<file path="config.mk">
export PLATFORM = asap7
export DESIGN_NAME = memory_controller_flat
export DESIGN_NICKNAME = d
export VERILOG_FILES = /design/src/rtl/memory_controller_if.sv /design/src/rtl/memory_controller.sv /design/src/flat_wrapper.sv
export SDC_FILE = /design/constraint.sdc
export NUM_CORES = 1
export LEC_CHECK = 0
export BUFFER_PORTS_ARGS = -buffer_cell BUFx4_ASAP7_75t_R
export CAP_MARGIN = 20
export CORE_MARGIN = 1
export CORE_UTILIZATION = 40
export CORNER = BC
export CTS_CLUSTER_SIZE = 10
export DETAILED_ROUTE_END_ITERATION = 7
export HOLD_SLACK_MARGIN = 3.0
export PLACE_DENSITY = 0.7
export SLEW_MARGIN = 5
export SYNTH_ARGS = -nofsm -noshare
export SYNTH_HDL_FRONTEND = slang
export SYNTH_SLANG_ARGS = --single-unit
</file>
<file path="constraint.sdc">
# times in ps, capacitances in fF
create_clock -name clk -period 236 [get_ports clk]
set_input_delay 35.4 -clock clk [delete_from_list [all_inputs] [get_ports clk]]
set_output_delay 35.4 -clock clk [all_outputs]
set_load 1 [all_outputs]
</file>
<file path="src/rtl/memory_controller_if.sv">
// Command/write/read bus for memory_controller.
// The master modport is the host sequencer; the slave modport is the controller.
interface memory_controller_if #(
    parameter int DATA_WIDTH = 8,
    parameter int ADDR_WIDTH = 3
);
    logic                  cmd_valid;
    logic                  cmd_ready;
    logic                  cmd_write;
    logic [ADDR_WIDTH-1:0] cmd_addr;
    logic [ADDR_WIDTH-1:0] cmd_len;
    logic [DATA_WIDTH-1:0] wr_data;
    logic                  wr_valid;
    logic                  wr_ready;
    logic [DATA_WIDTH-1:0] rd_data;
    logic                  rd_valid;
    logic                  busy;
    logic                  rw;

    modport master (
        output cmd_valid, cmd_write, cmd_addr, cmd_len, wr_data, wr_valid,
        input  cmd_ready, wr_ready, rd_data, rd_valid, busy, rw
    );

    modport slave (
        input  cmd_valid, cmd_write, cmd_addr, cmd_len, wr_data, wr_valid,
        output cmd_ready, wr_ready, rd_data, rd_valid, busy, rw
    );
endinterface

</file>
<file path="src/rtl/memory_controller.sv">
// Burst read/write controller around a DATA_WIDTH x 2**ADDR_WIDTH array with wrapping address.
// Define MEMORY_CONTROLLER_CLEAR_EN to make rst also zero every array word.
module memory_controller #(
    parameter int DATA_WIDTH = 8,
    parameter int ADDR_WIDTH = 3
) (
    input logic               clk,
    input logic               rst,
    memory_controller_if.slave bus
);
    localparam int DEPTH = 2 ** ADDR_WIDTH;
    localparam logic [ADDR_WIDTH-1:0] ONE = 1;

    typedef enum logic [1:0] {
        IDLE  = 2'd0,
        WRITE = 2'd1,
        READ  = 2'd2
    } state_t;

    state_t                state_q, state_d;
    logic [ADDR_WIDTH-1:0] ptr_q, ptr_d;
    logic [ADDR_WIDTH-1:0] cnt_q, cnt_d;
    logic                  rd_valid_q, rd_valid_d;
    logic [DATA_WIDTH-1:0] rd_data_q;
    logic                  mem_we;
    logic                  rd_en;

    logic [DATA_WIDTH-1:0] mem_q [DEPTH];

    always_ff @(posedge clk) begin
        if (rst) begin
            state_q    <= IDLE;
            ptr_q      <= '0;
            cnt_q      <= '0;
            rd_valid_q <= 1'b0;
        end else begin
            state_q    <= state_d;
            ptr_q      <= ptr_d;
            cnt_q      <= cnt_d;
            rd_valid_q <= rd_valid_d;
        end
    end

    always_comb begin
        state_d    = state_q;
        ptr_d      = ptr_q;
        cnt_d      = cnt_q;
        rd_valid_d = 1'b0;
        mem_we     = 1'b0;
        rd_en      = 1'b0;
        case (state_q)
            IDLE: begin
                if (bus.cmd_valid) begin
                    ptr_d   = bus.cmd_addr;
                    cnt_d   = bus.cmd_len;
                    state_d = bus.cmd_write ? WRITE : READ;
                end
            end
            WRITE: begin
                // A low wr_valid simply freezes pointer and counter.
                if (bus.wr_valid) begin
                    mem_we = 1'b1;
                    ptr_d  = ptr_q + ONE;
                    cnt_d  = cnt_q - ONE;
                    if (cnt_q == '0) begin
                        state_d = IDLE;
                    end
                end
            end
            READ: begin
                rd_en      = 1'b1;
                rd_valid_d = 1'b1;
                ptr_d      = ptr_q + ONE;
                cnt_d      = cnt_q - ONE;
                if (cnt_q == '0) begin
                    state_d = IDLE;
                end
            end
            default: begin
                state_d = IDLE;
            end
        endcase
    end

    // Array write port and registered read port share one process so the
    // read stays a synchronous RAM output register.
    always_ff @(posedge clk) begin
        if (rst) begin
            rd_data_q <= '0;
`ifdef MEMORY_CONTROLLER_CLEAR_EN
            for (int i = 0; i < DEPTH; i++) begin
                mem_q[i] <= '0;
            end
`endif
        end else begin
            if (mem_we) begin
                mem_q[ptr_q] <= bus.wr_data;
            end
            if (rd_en) begin
                rd_data_q <= mem_q[ptr_q];
            end
        end
    end

    assign bus.cmd_ready = (state_q == IDLE);
    assign bus.wr_ready  = (state_q == WRITE);
    assign bus.rw        = (state_q == WRITE);
    assign bus.busy      = (state_q != IDLE);
    assign bus.rd_valid  = rd_valid_q;
    assign bus.rd_data   = rd_data_q;
endmodule

</file>
<file path="src/flat_wrapper.sv">
// flat-port wrapper written by rule: the top's interface ports become plain ports
module memory_controller_flat 
#(
    parameter int DATA_WIDTH = 8,
    parameter int ADDR_WIDTH = 3
)
  (clk, rst, bus_cmd_valid, bus_cmd_write, bus_cmd_addr, bus_cmd_len, bus_wr_data, bus_wr_valid, bus_cmd_ready, bus_wr_ready, bus_rd_data, bus_rd_valid, bus_busy, bus_rw);
  memory_controller_if #(.DATA_WIDTH(DATA_WIDTH), .ADDR_WIDTH(ADDR_WIDTH)) bus_i ();
  input logic clk;
  input logic rst;
  input wire logic [$bits(bus_i.cmd_valid)-1:0] bus_cmd_valid;
  input wire logic [$bits(bus_i.cmd_write)-1:0] bus_cmd_write;
  input wire logic [$bits(bus_i.cmd_addr)-1:0] bus_cmd_addr;
  input wire logic [$bits(bus_i.cmd_len)-1:0] bus_cmd_len;
  input wire logic [$bits(bus_i.wr_data)-1:0] bus_wr_data;
  input wire logic [$bits(bus_i.wr_valid)-1:0] bus_wr_valid;
  output wire logic [$bits(bus_i.cmd_ready)-1:0] bus_cmd_ready;
  output wire logic [$bits(bus_i.wr_ready)-1:0] bus_wr_ready;
  output wire logic [$bits(bus_i.rd_data)-1:0] bus_rd_data;
  output wire logic [$bits(bus_i.rd_valid)-1:0] bus_rd_valid;
  output wire logic [$bits(bus_i.busy)-1:0] bus_busy;
  output wire logic [$bits(bus_i.rw)-1:0] bus_rw;
  assign bus_i.cmd_valid = bus_cmd_valid;
  assign bus_i.cmd_write = bus_cmd_write;
  assign bus_i.cmd_addr = bus_cmd_addr;
  assign bus_i.cmd_len = bus_cmd_len;
  assign bus_i.wr_data = bus_wr_data;
  assign bus_i.wr_valid = bus_wr_valid;
  assign bus_cmd_ready = bus_i.cmd_ready;
  assign bus_wr_ready = bus_i.wr_ready;
  assign bus_rd_data = bus_i.rd_data;
  assign bus_rd_valid = bus_i.rd_valid;
  assign bus_busy = bus_i.busy;
  assign bus_rw = bus_i.rw;
  memory_controller #(.DATA_WIDTH(DATA_WIDTH), .ADDR_WIDTH(ADDR_WIDTH)) u_core (.clk(clk), .rst(rst), .bus(bus_i));
endmodule
</file>
==> impl_metrics.py, run 1 <==
metrics = {
    "outcome": {
        "status": "completed",
    },
    "clocking": {
        "cts_setup_buffers": 0,
        "clkTransAtPathRegs_ps": 19,
        "numCtsBuffers": 9,
        "post_cts_resized": 0,
        "clkLatencyLatePin_ps": 48,
        "clockBufferDepth": 2,
        "tritoncts": "done",
        "clock-sinks": 81,
        "cts_root_buf": "BUFx4",
        "htree_levels": 3,
        "ctsHoldBuffers": 1,
    },
    "timing": {
        "rsz0062_at_grt": "no",
        "final.setup.worst_slack_ps": 28.0,
        "tightest_slew_ps": 109,
        "fmax_mhz": 4810,
        "relSlewSlack": 0.661,
        "period_minus_slack_ps": 208,
        "tns_ps": 0,
        "finalCritPeriodShare": 0.881,
        "skew_ps": 2.93,
        "hold_violations": 0,
        "slew_viol_final": 0,
        "setup_viol": 0,
    },
    "synth": {
        "syn_nets": 476,
        "yosys_warnings": 1,
        "synth_common_cells": "DFFHQNx1, INVx1, OA21x2",
        "synth_flop_cell": "DFFHQNx1",
        "ys_seq_area_frac": 0.406,
        "synth_area_sq_um": 58.1,
        "yosys.area.top_type": "DFFHQNx1",
        "yosysMostFrequentCell": "DFFHQNx1",
        "syn_avg_cell_area_sq_um": 0.127,
        "synthTopCellsByArea": "DFFHQNx1, AOI21x1, OA211x2",
        "ys_types": 33,
        "synthArstFlopShare": 0,
        "synth_top_area_frac": 0.406,
        "netlist_instances": 457,
        "yosys_register_bits": 81,
    },
    "drt": {
        "drc": 0,
        "via_count": 3959,
        "wl_per_cell_um": 1.91,
        "routed_wl_mm": 1.12,
        "drt_iter0_drc": 146,
        "wl_m2_um": 455,
        "via_per_inst": 6.76,
        "firstDrtPassIters": 4,
        "drtAntennaViolNets": 0,
        "wl_m4_um": 94,
        "dr_wl_m3_um": 555,
    },
    "critical_path": {
        "path_max_fanout": 9,
        "reg2reg_from": "u_core.state_q[1]$_SDFFE_PP0P_",
        "worstSetupEndpointType": "primary output",
        "critPathLaunchType": "register",
        "path_class": "register to primary output",
        "r2r-end": "u_core.mem_q[2][3]$_DFFE_PP_",
        "crit_path_end": "bus_cmd_ready",
        "arrival_ps": 173,
        "reg2regPathDepth": 5,
        "r2r_setup_slack_ps": 38,
        "cp.required_ps": 201,
        "critPathLaunch": "u_core.state_q[1]$_SDFFE_PP0P_",
    },
    "floorplan": {
        "die_x_um": 14.1,
        "ios": 32,
        "die_y_um": 14.1,
        "core_area_sq_um": 142,
        "start_util": 0.408,
        "dieArea_sq_um": 198,
        "row_count": 44,
    },
    "grt": {
        "grt_usage": 0.0714,
        "use_m3": 0.145,
        "use_m4": 0.0241,
        "m2_usage": 0.164,
        "grt_pass1_vias": 3737,
        "grt-busiest-layer": "M2",
        "grt_start_max_net_pins": 24,
        "globalRouteOverflowTotal": 0,
        "grt_first_pass_wirelength_mm": 1.79,
    },
    "placed_design": {
        "hpwl_um": 810,
        "place_worst_setup_slack_ps": 25.5,
        "gp_congestion": 0.536,
        "numPortBuffers": 31,
    },
    "final_layout": {
        "synthToLayoutAreaGrowth_pct": 11.9,
        "fill_cells": 674,
        "register_area_sq_um": 23.6,
        "utilization": 0.457,
        "antennaDiodeCount": 0,
        "fin_nets": 512,
        "multiInputGateArea_sq_um": 28.3,
        "drive_gt1_frac": 0.349,
    },
    "pwr": {
        "power_switching_w": 0.000551,
        "pwr_density_cell_nw_per_um2": 27400,
        "power.total_w": 0.00178,
        "pwr-share-comb": 0.322,
        "irDropWorstVdd_mv": 6.38,
        "seq_power_share": 0.460,
        "pwr-share-clk": 0.218,
        "switching_share": 0.309,
        "leakage_nw": 40.0,
        "cellInternalPower_w": 0.00123,
    },
    "worst_hold_path": {
        "hold_path_class": "input pin to register",
    },
    "job": {
        "maxCapViolations": 0,
    },
}
cells by family after synthesis:
kind of cell	after synthesis	share of synthesized area
buffers and inverters	102	0.107
XOR/XNOR	3	0.00828
flip-flops	81	0.406
AND/OR/NAND/NOR	115	0.185
AO/OA/AOI/OAI	156	0.294
power groups by stage:
stage,registers (W),logic [W],clock network [W]
4_1_cts,0.000822,0.000575,0.000392
2_1_floorplan,0.000831,0.000500,0
6_report,0.000821,0.000575,0.000389
3_3_place_gp,0.000842,0.000567,0
3_5_place_dp,0.000843,0.000573,0
5_1_grt,0.000828,0.000603,0.000407
placed cells by master (no fill, tap or decap), types with 2 or more instances in the layout:
master / Yosys / final
DFFHQNx1: 81 / 81
INVx1: 73 / 73
BUFx4: 0 / 40
OA21x2: 37 / 37
OA211x2: 35 / 35
AOI21x1: 35 / 35
OR3x1: 34 / 34
NAND2x1: 31 / 31
AO21x1: 28 / 28
BUFx3: 4 / 16
AND3x1: 13 / 13
AND2x2: 12 / 12
OR4x1: 10 / 10
AO221x1: 8 / 8
AO21x2: 6 / 6
INVx5: 1 / 4
NOR2x2: 4 / 4
OAI21x1: 4 / 4
OR2x2: 3 / 3
NOR2x1: 3 / 3
BUFx6f: 7 / 3
INVx2: 2 / 2
XNOR2x2: 2 / 2
OR3x2: 2 / 2
BUFx2: 11 / 2
layer usage:
metal | share of wire | up-vias
M1 | - | 1630
M2 | 0.41 | 2117
M3 | 0.49 | 195
M4 | 0.084 | 17
M5 | 0.015 | 0
M6 | 0 | 0
M7 | 0 | -
sequential cells by signal (all words and copies together), names as in the netlist:
signal	flops
u_core.ptr_q	3
u_core.cnt_q	3
u_core.bus.rd_valid	1
u_core.state_q	2
u_core.mem_q	64
u_core.bus.rd_data	8
per-stage QoR:
| step | cell area, sq um | cells | hold slack [ps] |
|---|---|---|---|
| finish | 65.0 | 586 | 9.09 |
| global route | 65.0 | 586 | 5.74 |
| global placement | 62.9 | 569 | 45.4 |
| CTS | 65.0 | 586 | 7.60 |
| detailed placement | 62.9 | 569 | 45.7 |
| floorplan | 58.1 | 457 | 39.0 |
how the worst min path moves through the flow:
stage / startpoint / end / slack [ps] / cells past startpoint
6_report: bus_cmd_write / u_core.state_q[1]$_SDFFE_PP0P_ / 9 / 3
3_5_place_dp: u_core.mem_q[7][4]$_DFFE_PP_ / u_core.mem_q[7][4]$_DFFE_PP_ / 46 / 2
5_1_grt: bus_cmd_write / u_core.state_q[1]$_SDFFE_PP0P_ / 6 / 3
4_1_cts: bus_cmd_write / u_core.state_q[1]$_SDFFE_PP0P_ / 8 / 3
3_3_place_gp: u_core.mem_q[2][0]$_DFFE_PP_ / u_core.mem_q[2][0]$_DFFE_PP_ / 45 / 2
2_1_floorplan: bus_wr_data[6] / u_core.mem_q[0][6]$_DFFE_PP_ / 39 / 1
critical path, cell delays in order (launching register included):
cell      delay [ps]
DFFHQNx1          49
BUFx3             26
NAND2x2           18
INVx2             10
BUFx4             20
layout make-up:
cell class,count,share of cell area
multi-input combinational,274,0.435
sequential,81,0.363
timing repair buffer,51,0.0780
inverter,76,0.0525
tap,88,0.0395
clock buffer,12,0.0256
clock inverter,4,0.00583
(Power assumes the default switching activity.)
==> run 2, diff against run 1 <==
--- a/config.mk
+++ b/config.mk
@@ -5,6 +5,7 @@
 export SDC_FILE = /design/constraint.sdc
 export NUM_CORES = 1
 export LEC_CHECK = 0
+export ABC_AREA = 1
 export BUFFER_PORTS_ARGS = -buffer_cell BUFx4_ASAP7_75t_R
 export CAP_MARGIN = 20
 export CORE_MARGIN = 1
@@ -13,7 +14,7 @@
 export CTS_CLUSTER_SIZE = 10
 export DETAILED_ROUTE_END_ITERATION = 7
 export HOLD_SLACK_MARGIN = 3.0
-export PLACE_DENSITY = 0.7
+export PLACE_DENSITY = 0.69
 export SLEW_MARGIN = 5
 export SYNTH_ARGS = -nofsm -noshare
 export SYNTH_HDL_FRONTEND = slang
==> constraint.sdc (replaced) <==
# times in ps, capacitances in fF
create_clock -name clk -period 200 [get_ports clk]
set_input_delay 30 -clock clk [delete_from_list [all_inputs] [get_ports clk]]
set_output_delay 30 -clock clk [all_outputs]
set_load 1 [all_outputs]
==> run 2 against run 1 <==
Clock power increased by 2%; clock skew grew 0.42 ps; design area rose by 24%; critical path type unchanged; non-clock buffer count up 9.
==> impl_metrics.py, run 2 <==
metrics = {
    "drt": {
        "drc": 0,
        "firstDrtPassIters": 4,
        "drt_iter0_drc": 94,
        "drtAntennaViolNets": 0,
        "wl_per_cell_um": 1.86,
        "via_per_inst": 6.58,
        "via_count": 4709,
        "routed_wl_mm": 1.33,
    },
    "final_layout": {
        "multiInputGateArea_sq_um": 43.1,
        "largest_reg_flops": 64,
        "top_register": "u_core.mem_q",
        "stdcell_count": 716,
        "layout.cells.most_common": "NOR2x1",
        "synthToLayoutAreaGrowth_pct": 7.56,
        "fin_nets": 630,
        "antennaDiodeCount": 0,
        "fill_cells": 915,
        "drive_gt1_frac": 0.253,
        "register_area_sq_um": 23.6,
        "final_cell_mix": "NOR2x1, OAI21x1, DFFHQNx1, INVx1, BUFx4",
    },
    "clocking": {
        "numCtsBuffers": 9,
        "clockBufferDepth": 2,
        "cts_root_buf": "BUFx4",
        "clkLatencyLatePin_ps": 50,
        "clock-sinks": 81,
        "ctsHoldBuffers": 0,
        "tritoncts": "done",
        "post_cts_resized": 0,
        "clkTransAtPathRegs_ps": 20,
        "htree_levels": 3,
        "cts_setup_buffers": 0,
    },
    "critical_path": {
        "path_class": "register to primary output",
        "crit_chain": "BUFx3 -> NAND2x2 -> INVx1 -> BUFx4",
        "slowest_delay_ps": 48,
        "slowest_stage": "DFFHQNx1",
        "arrival_ps": 160,
        "r2r_setup_slack_ps": 18,
        "path_max_fanout": 5,
        "cp.required_ps": 170,
        "worstSetupEndpointType": "primary output",
        "critPathLaunchType": "register",
    },
    "synth": {
        "syn_avg_cell_area_sq_um": 0.128,
        "yosys_register_bits": 81,
        "netlist_instances": 585,
        "synthArstFlopShare": 0,
        "synth_flop_cell": "DFFHQNx1",
        "yosys.area.top_type": "DFFHQNx1",
        "ys_seq_area_frac": 0.315,
        "synth_top_area_frac": 0.315,
        "synthTopCellsByArea": "DFFHQNx1, OAI21x1, NOR2x1",
        "yosys_warnings": 1,
        "synth_xor_area_frac": 0.00855,
        "synthAdderAreaFrac": 0,
        "synth_compound_area_frac": 0.235,
        "synth_comb_area_leader": "simple AND/OR/NAND/NOR gates",
        "yosysMostFrequentCell": "NOR2x1",
        "yosys.area_share.simple": 0.331,
        "synth_common_cells": "NOR2x1, OAI21x1, DFFHQNx1",
        "ys_types": 31,
        "syn_nets": 604,
        "synth_area_sq_um": 75.0,
    },
    "placed_design": {
        "gp_congestion": 0.524,
        "dp_cells": 700,
        "numPortBuffers": 31,
        "hpwl_mm": 1.03,
    },
    "timing": {
        "period_minus_slack_ps": 190,
        "setup_viol": 0,
        "slew_viol_final": 0,
        "skew_ps": 3.35,
        "fmax_mhz": 5270,
        "rsz0062_at_grt": "no",
        "tns_ps": 0,
        "tightest_slew_ps": 66.8,
        "hold_violations": 0,
        "relSlewSlack": 0.791,
        "finalCritPeriodShare": 0.950,
    },
    "grt": {
        "grt_start_max_net_pins": 34,
        "grt_first_pass_wirelength_mm": 2.19,
        "grt_pass1_vias": 4571,
        "globalRouteOverflowTotal": 0,
        "grt_usage": 0.0696,
    },
    "floorplan": {
        "core_area_sq_um": 184,
        "start_util": 0.407,
        "die_x_um": 15.7,
        "die_y_um": 15.7,
        "ios": 32,
        "dieArea_sq_um": 246,
        "row_count": 50,
    },
    "pwr": {
        "irDropWorstVdd_mv": 8.93,
        "leakage_nw": 49.9,
        "pwr_density_cell_nw_per_um2": 29700,
    },
    "job": {
        "maxCapViolations": 0,
    },
    "worst_hold_path": {
        "hold_path_class": "input pin to register",
    },
    "outcome": {
        "status": "completed",
    },
}
run 2: cell count changes after synthesis, moves of 32 or more:
cell / delta
OR3x1: -34
OA211x2: -35
NAND3x1: +32
NOR2x1: +105
NAND2x2: +32
OAI21x1: +82
run 2: final cells by class:
type	count	area share
Tap cell	100	0.0361
Timing Repair Buffer	60	0.0750
Clock inverter	6	0.00614
Multi-Input combinational cell	390	0.534
Sequential cell	81	0.293
Clock buffer	10	0.0143
Inverter	69	0.0417
run 2: path summary, 6_finish.rpt:
check                                                   startpoint                                  to  depth (start not counted)
worst max-delay path                u_core.state_q[0]$_SDFFE_PP0P_                       bus_cmd_ready                          4
worst min-delay path                                bus_wr_data[5]        u_core.mem_q[5][5]$_DFFE_PP_                          3
worst max register to register      u_core.state_q[1]$_SDFFE_PP0P_        u_core.mem_q[6][6]$_DFFE_PP_                          6
worst min register to register  u_core.bus.rd_data[1]$_SDFFE_PP0P_  u_core.bus.rd_data[1]$_SDFFE_PP0P_                          2
run 2: metrics by stage:
stage / util / instance area [sq um] / hold WS [ps] / worst slack, ps / power [W]
final: 0.437 / 80.7 / 7.19 / 10.1 / 0.00239
after global routing: 0.437 / 80.7 / 4.94 / 3.34 / 0.00247
after detailed placement: 0.429 / 79.0 / 45.1 / 17.5 / 0.00203
after CTS: 0.437 / 80.7 / 5.34 / 7.52 / 0.00241
after global placement: 0.429 / 79.0 / 45.3 / 19.7 / 0.00201
after floorplan: - / 75.0 / 42.9 / 34.1 / 0.00190
run 2: critical path: cells and delay by family, from the launching register on:
family,cells,cell delay (ps)
simple gates,1,14
flops,1,48
buf+inv,3,48
run 2: logic make-up after synthesis:
family | count (synthesis)
AO/OA/AOI/OAI | 158
XOR/XNOR | 4
buffers and inverters | 114
flip-flops | 81
AND/OR/NAND/NOR | 228
run 2: power breakdown:
group	internal [W]	switching, W	total, W
Clock	0.000160	0.000237	0.000396
Combinational	0.000427	0.000632	0.00106
Sequential	0.000841	0.0000958	0.000937
Total	0.00143	0.000964	0.00239
run 2: metal layers:
metal  wire length (um)  vias up  GRT usage
M1                    -     1922          -
M2                  576     2598      0.161
M3                  650      167      0.139
M4                   80       22     0.0204
M5                   24        0     0.0172
M6                    0        0          0
M7                    0        -          0
==> run 3, diff against run 2 <==
--- a/config.mk
+++ b/config.mk
@@ -14,7 +14,7 @@
 export CTS_CLUSTER_SIZE = 10
 export DETAILED_ROUTE_END_ITERATION = 7
 export HOLD_SLACK_MARGIN = 3.0
-export PLACE_DENSITY = 0.69
+export PLACE_DENSITY = 0.71
 export SLEW_MARGIN = 5
 export SYNTH_ARGS = -nofsm -noshare
 export SYNTH_HDL_FRONTEND = slang
==> constraint.sdc (replaced) <==
# times in ps, capacitances in fF
create_clock -name clk -period 160 [get_ports clk]
set_input_delay 24 -clock clk [delete_from_list [all_inputs] [get_ports clk]]
set_output_delay 24 -clock clk [all_outputs]
set_load 1 [all_outputs]
==> run 3 against run 2 <==
The run now ends with negative setup slack unresolved; clock power increased by 47%; flip-flop and latch count unchanged; sequential share of layout area decreased by 3.7 points; via count increased by 7.3%; setup slack got worse by 35 ps; highest routed layer unchanged.
==> impl_metrics.py, run 3 (same netlist as run 2, synthesis figures left out) <==
metrics = {
    "drt": {
        "via_per_inst": 6.43,
        "firstDrtPassIters": 3,
        "drt_iter0_drc": 46,
        "via_count": 5055,
        "drtAntennaViolNets": 0,
        "routed_wl_mm": 1.52,
        "wl_per_cell_um": 1.93,
        "drc": 0,
    },
    "job": {
        "maxCapViolations": 0,
    },
    "floorplan": {
        "die_y_um": 15.7,
        "core_area_sq_um": 184,
        "ios": 32,
        "start_util": 0.407,
        "row_count": 50,
        "dieArea_sq_um": 246,
        "die_x_um": 15.7,
    },
    "grt": {
        "grt_pass1_vias": 4816,
        "grt_first_pass_wirelength_mm": 2.40,
        "grt_usage": 0.0776,
        "globalRouteOverflowTotal": 0,
        "grt_start_max_net_pins": 14,
    },
    "critical_path": {
        "cp.required_ps": 207,
        "arrival_ps": 232,
        "critPathLaunchType": "register",
        "worstSetupEndpointType": "register",
        "path_class": "register to register",
        "path_max_fanout": 8,
    },
    "final_layout": {
        "antennaDiodeCount": 0,
        "top_register": "u_core.mem_q",
        "fin_nets": 700,
        "drive_gt1_frac": 0.367,
        "synthToLayoutAreaGrowth_pct": 23.3,
        "multiInputGateArea_sq_um": 45.3,
        "utilization": 0.502,
        "layout.cells.most_common": "NOR2x1",
        "largest_reg_flops": 64,
        "register_area_sq_um": 23.6,
        "fill_cells": 848,
        "final_cell_mix": "NOR2x1, OAI21x1, DFFHQNx1, INVx1, BUFx6f",
    },
    "clocking": {
        "clkTransAtPathRegs_ps": 20,
        "cts_root_buf": "BUFx4",
        "numCtsBuffers": 9,
        "clockBufferDepth": 2,
        "tritoncts": "done",
        "clkLatencyLatePin_ps": 49,
        "htree_levels": 3,
        "clock-sinks": 81,
    },
    "pwr": {
        "switching_share": 0.382,
        "pwr_density_cell_nw_per_um2": 36600,
        "cellInternalPower_w": 0.00209,
        "leakage_nw": 64.5,
        "irDropWorstVdd_mv": 8.78,
        "seq_power_share": 0.344,
        "pwr-share-clk": 0.172,
        "pwr-share-comb": 0.484,
        "power_switching_w": 0.00129,
    },
    "worst_hold_path": {
        "hold_path_class": "input pin to register",
    },
    "timing": {
        "slew_viol_final": 0,
        "fmax_mhz": 5400,
        "tightest_slew_ps": 42.5,
        "setup_viol": 76,
        "finalCritPeriodShare": 1.16,
        "skew_ps": 3.28,
        "period_minus_slack_ps": 185,
        "tns_ps": -1291,
        "hold_ws_ps": 4.94,
        "final.setup.worst_slack_ps": -25.3,
        "relSlewSlack": 0.867,
        "rsz0062_at_grt": "yes",
        "hold_violations": 0,
    },
    "placed_design": {
        "hpwl_mm": 1.08,
        "place_worst_setup_slack_ps": -10.1,
        "numPortBuffers": 31,
        "gp_congestion": 0.563,
    },
    "outcome": {
        "violations": "negative setup slack",
        "status": "complete, but fails checks",
    },
}
-- run 3: final timing paths --
| check | startpoint | to | slack [ps] | cells after the start |
|---|---|---|---|---|
| hold reg to reg | u_core.mem_q[3][0]$_DFFE_PP_ | u_core.mem_q[3][0]$_DFFE_PP_ | 45 | 2 |
| setup / recovery | u_core.state_q[0]$_SDFFE_PP0P_ | u_core.mem_q[7][3]$_DFFE_PP_ | -25 | 8 |
| setup reg to reg | u_core.state_q[0]$_SDFFE_PP0P_ | u_core.mem_q[7][3]$_DFFE_PP_ | -25 | 8 |
| hold / removal | bus_cmd_addr[1] | u_core.ptr_q[1]$_SDFFE_PP0P_ | 5 | 5 |
-- run 3: power by group through the flow --
stage | sequential (W) | combinational [W] | clock [W]
finish | 0.00116 | 0.00164 | 0.000582
global route | 0.00117 | 0.00170 | 0.000609
CTS | 0.00116 | 0.00156 | 0.000585
detailed placement | 0.00120 | 0.00145 | 0
global placement | 0.00119 | 0.00143 | 0
floorplan | 0.00118 | 0.00120 | 0
-- run 3: per-layer routing --
| layer | vias up | global-route usage | routed length [um] |
|---|---|---|---|
| M6 | 0 | 0 | 0 |
| M7 | - | 0 | 0 |
| M2 | 2785 | 0.173 | 598 |
| M1 | 2056 | - | - |
| M5 | 0 | 0.0153 | 20 |
| M4 | 23 | 0.0231 | 90 |
| M3 | 191 | 0.163 | 806 |
-- run 3: metrics by stage --
stage	power (W)	instances	area (sq um)
6_report	0.00338	786	92.5
5_1_grt	0.00348	786	92.5
4_1_cts	0.00331	779	89.8
3_5_place_dp	0.00265	729	82.6
3_3_place_gp	0.00263	729	82.6
2_1_floorplan	0.00238	585	75.1
-- run 3: area by class of cell --
type	count	area share
Multi-Input combinational cell	391	0.490
Sequential cell	81	0.255
Timing Repair Buffer	129	0.164
Inverter	69	0.0378
Tap cell	100	0.0315
Clock buffer	14	0.0200
Clock inverter	2	0.00189
-- run 3: worst max-delay path, stage by stage (launching register included) --
cell,delay (ps)
DFFHQNx1,40
BUFx6f,17
BUFx3,16
INVx3,8
NAND2x2,8
OR4x2,44
BUFx6f,22
OAI21x1,15
NAND2x2,7
-- run 3: repair_timing --
action                     in CTS  in global routing
gates cloned                   11                  1
pin swaps                      33                 35
resized for setup              62                 30
hold endpoints to repair       37                  2
hold buffers                   10                  2
setup buffers                  14                  4
setup endpoints to repair      74                 84
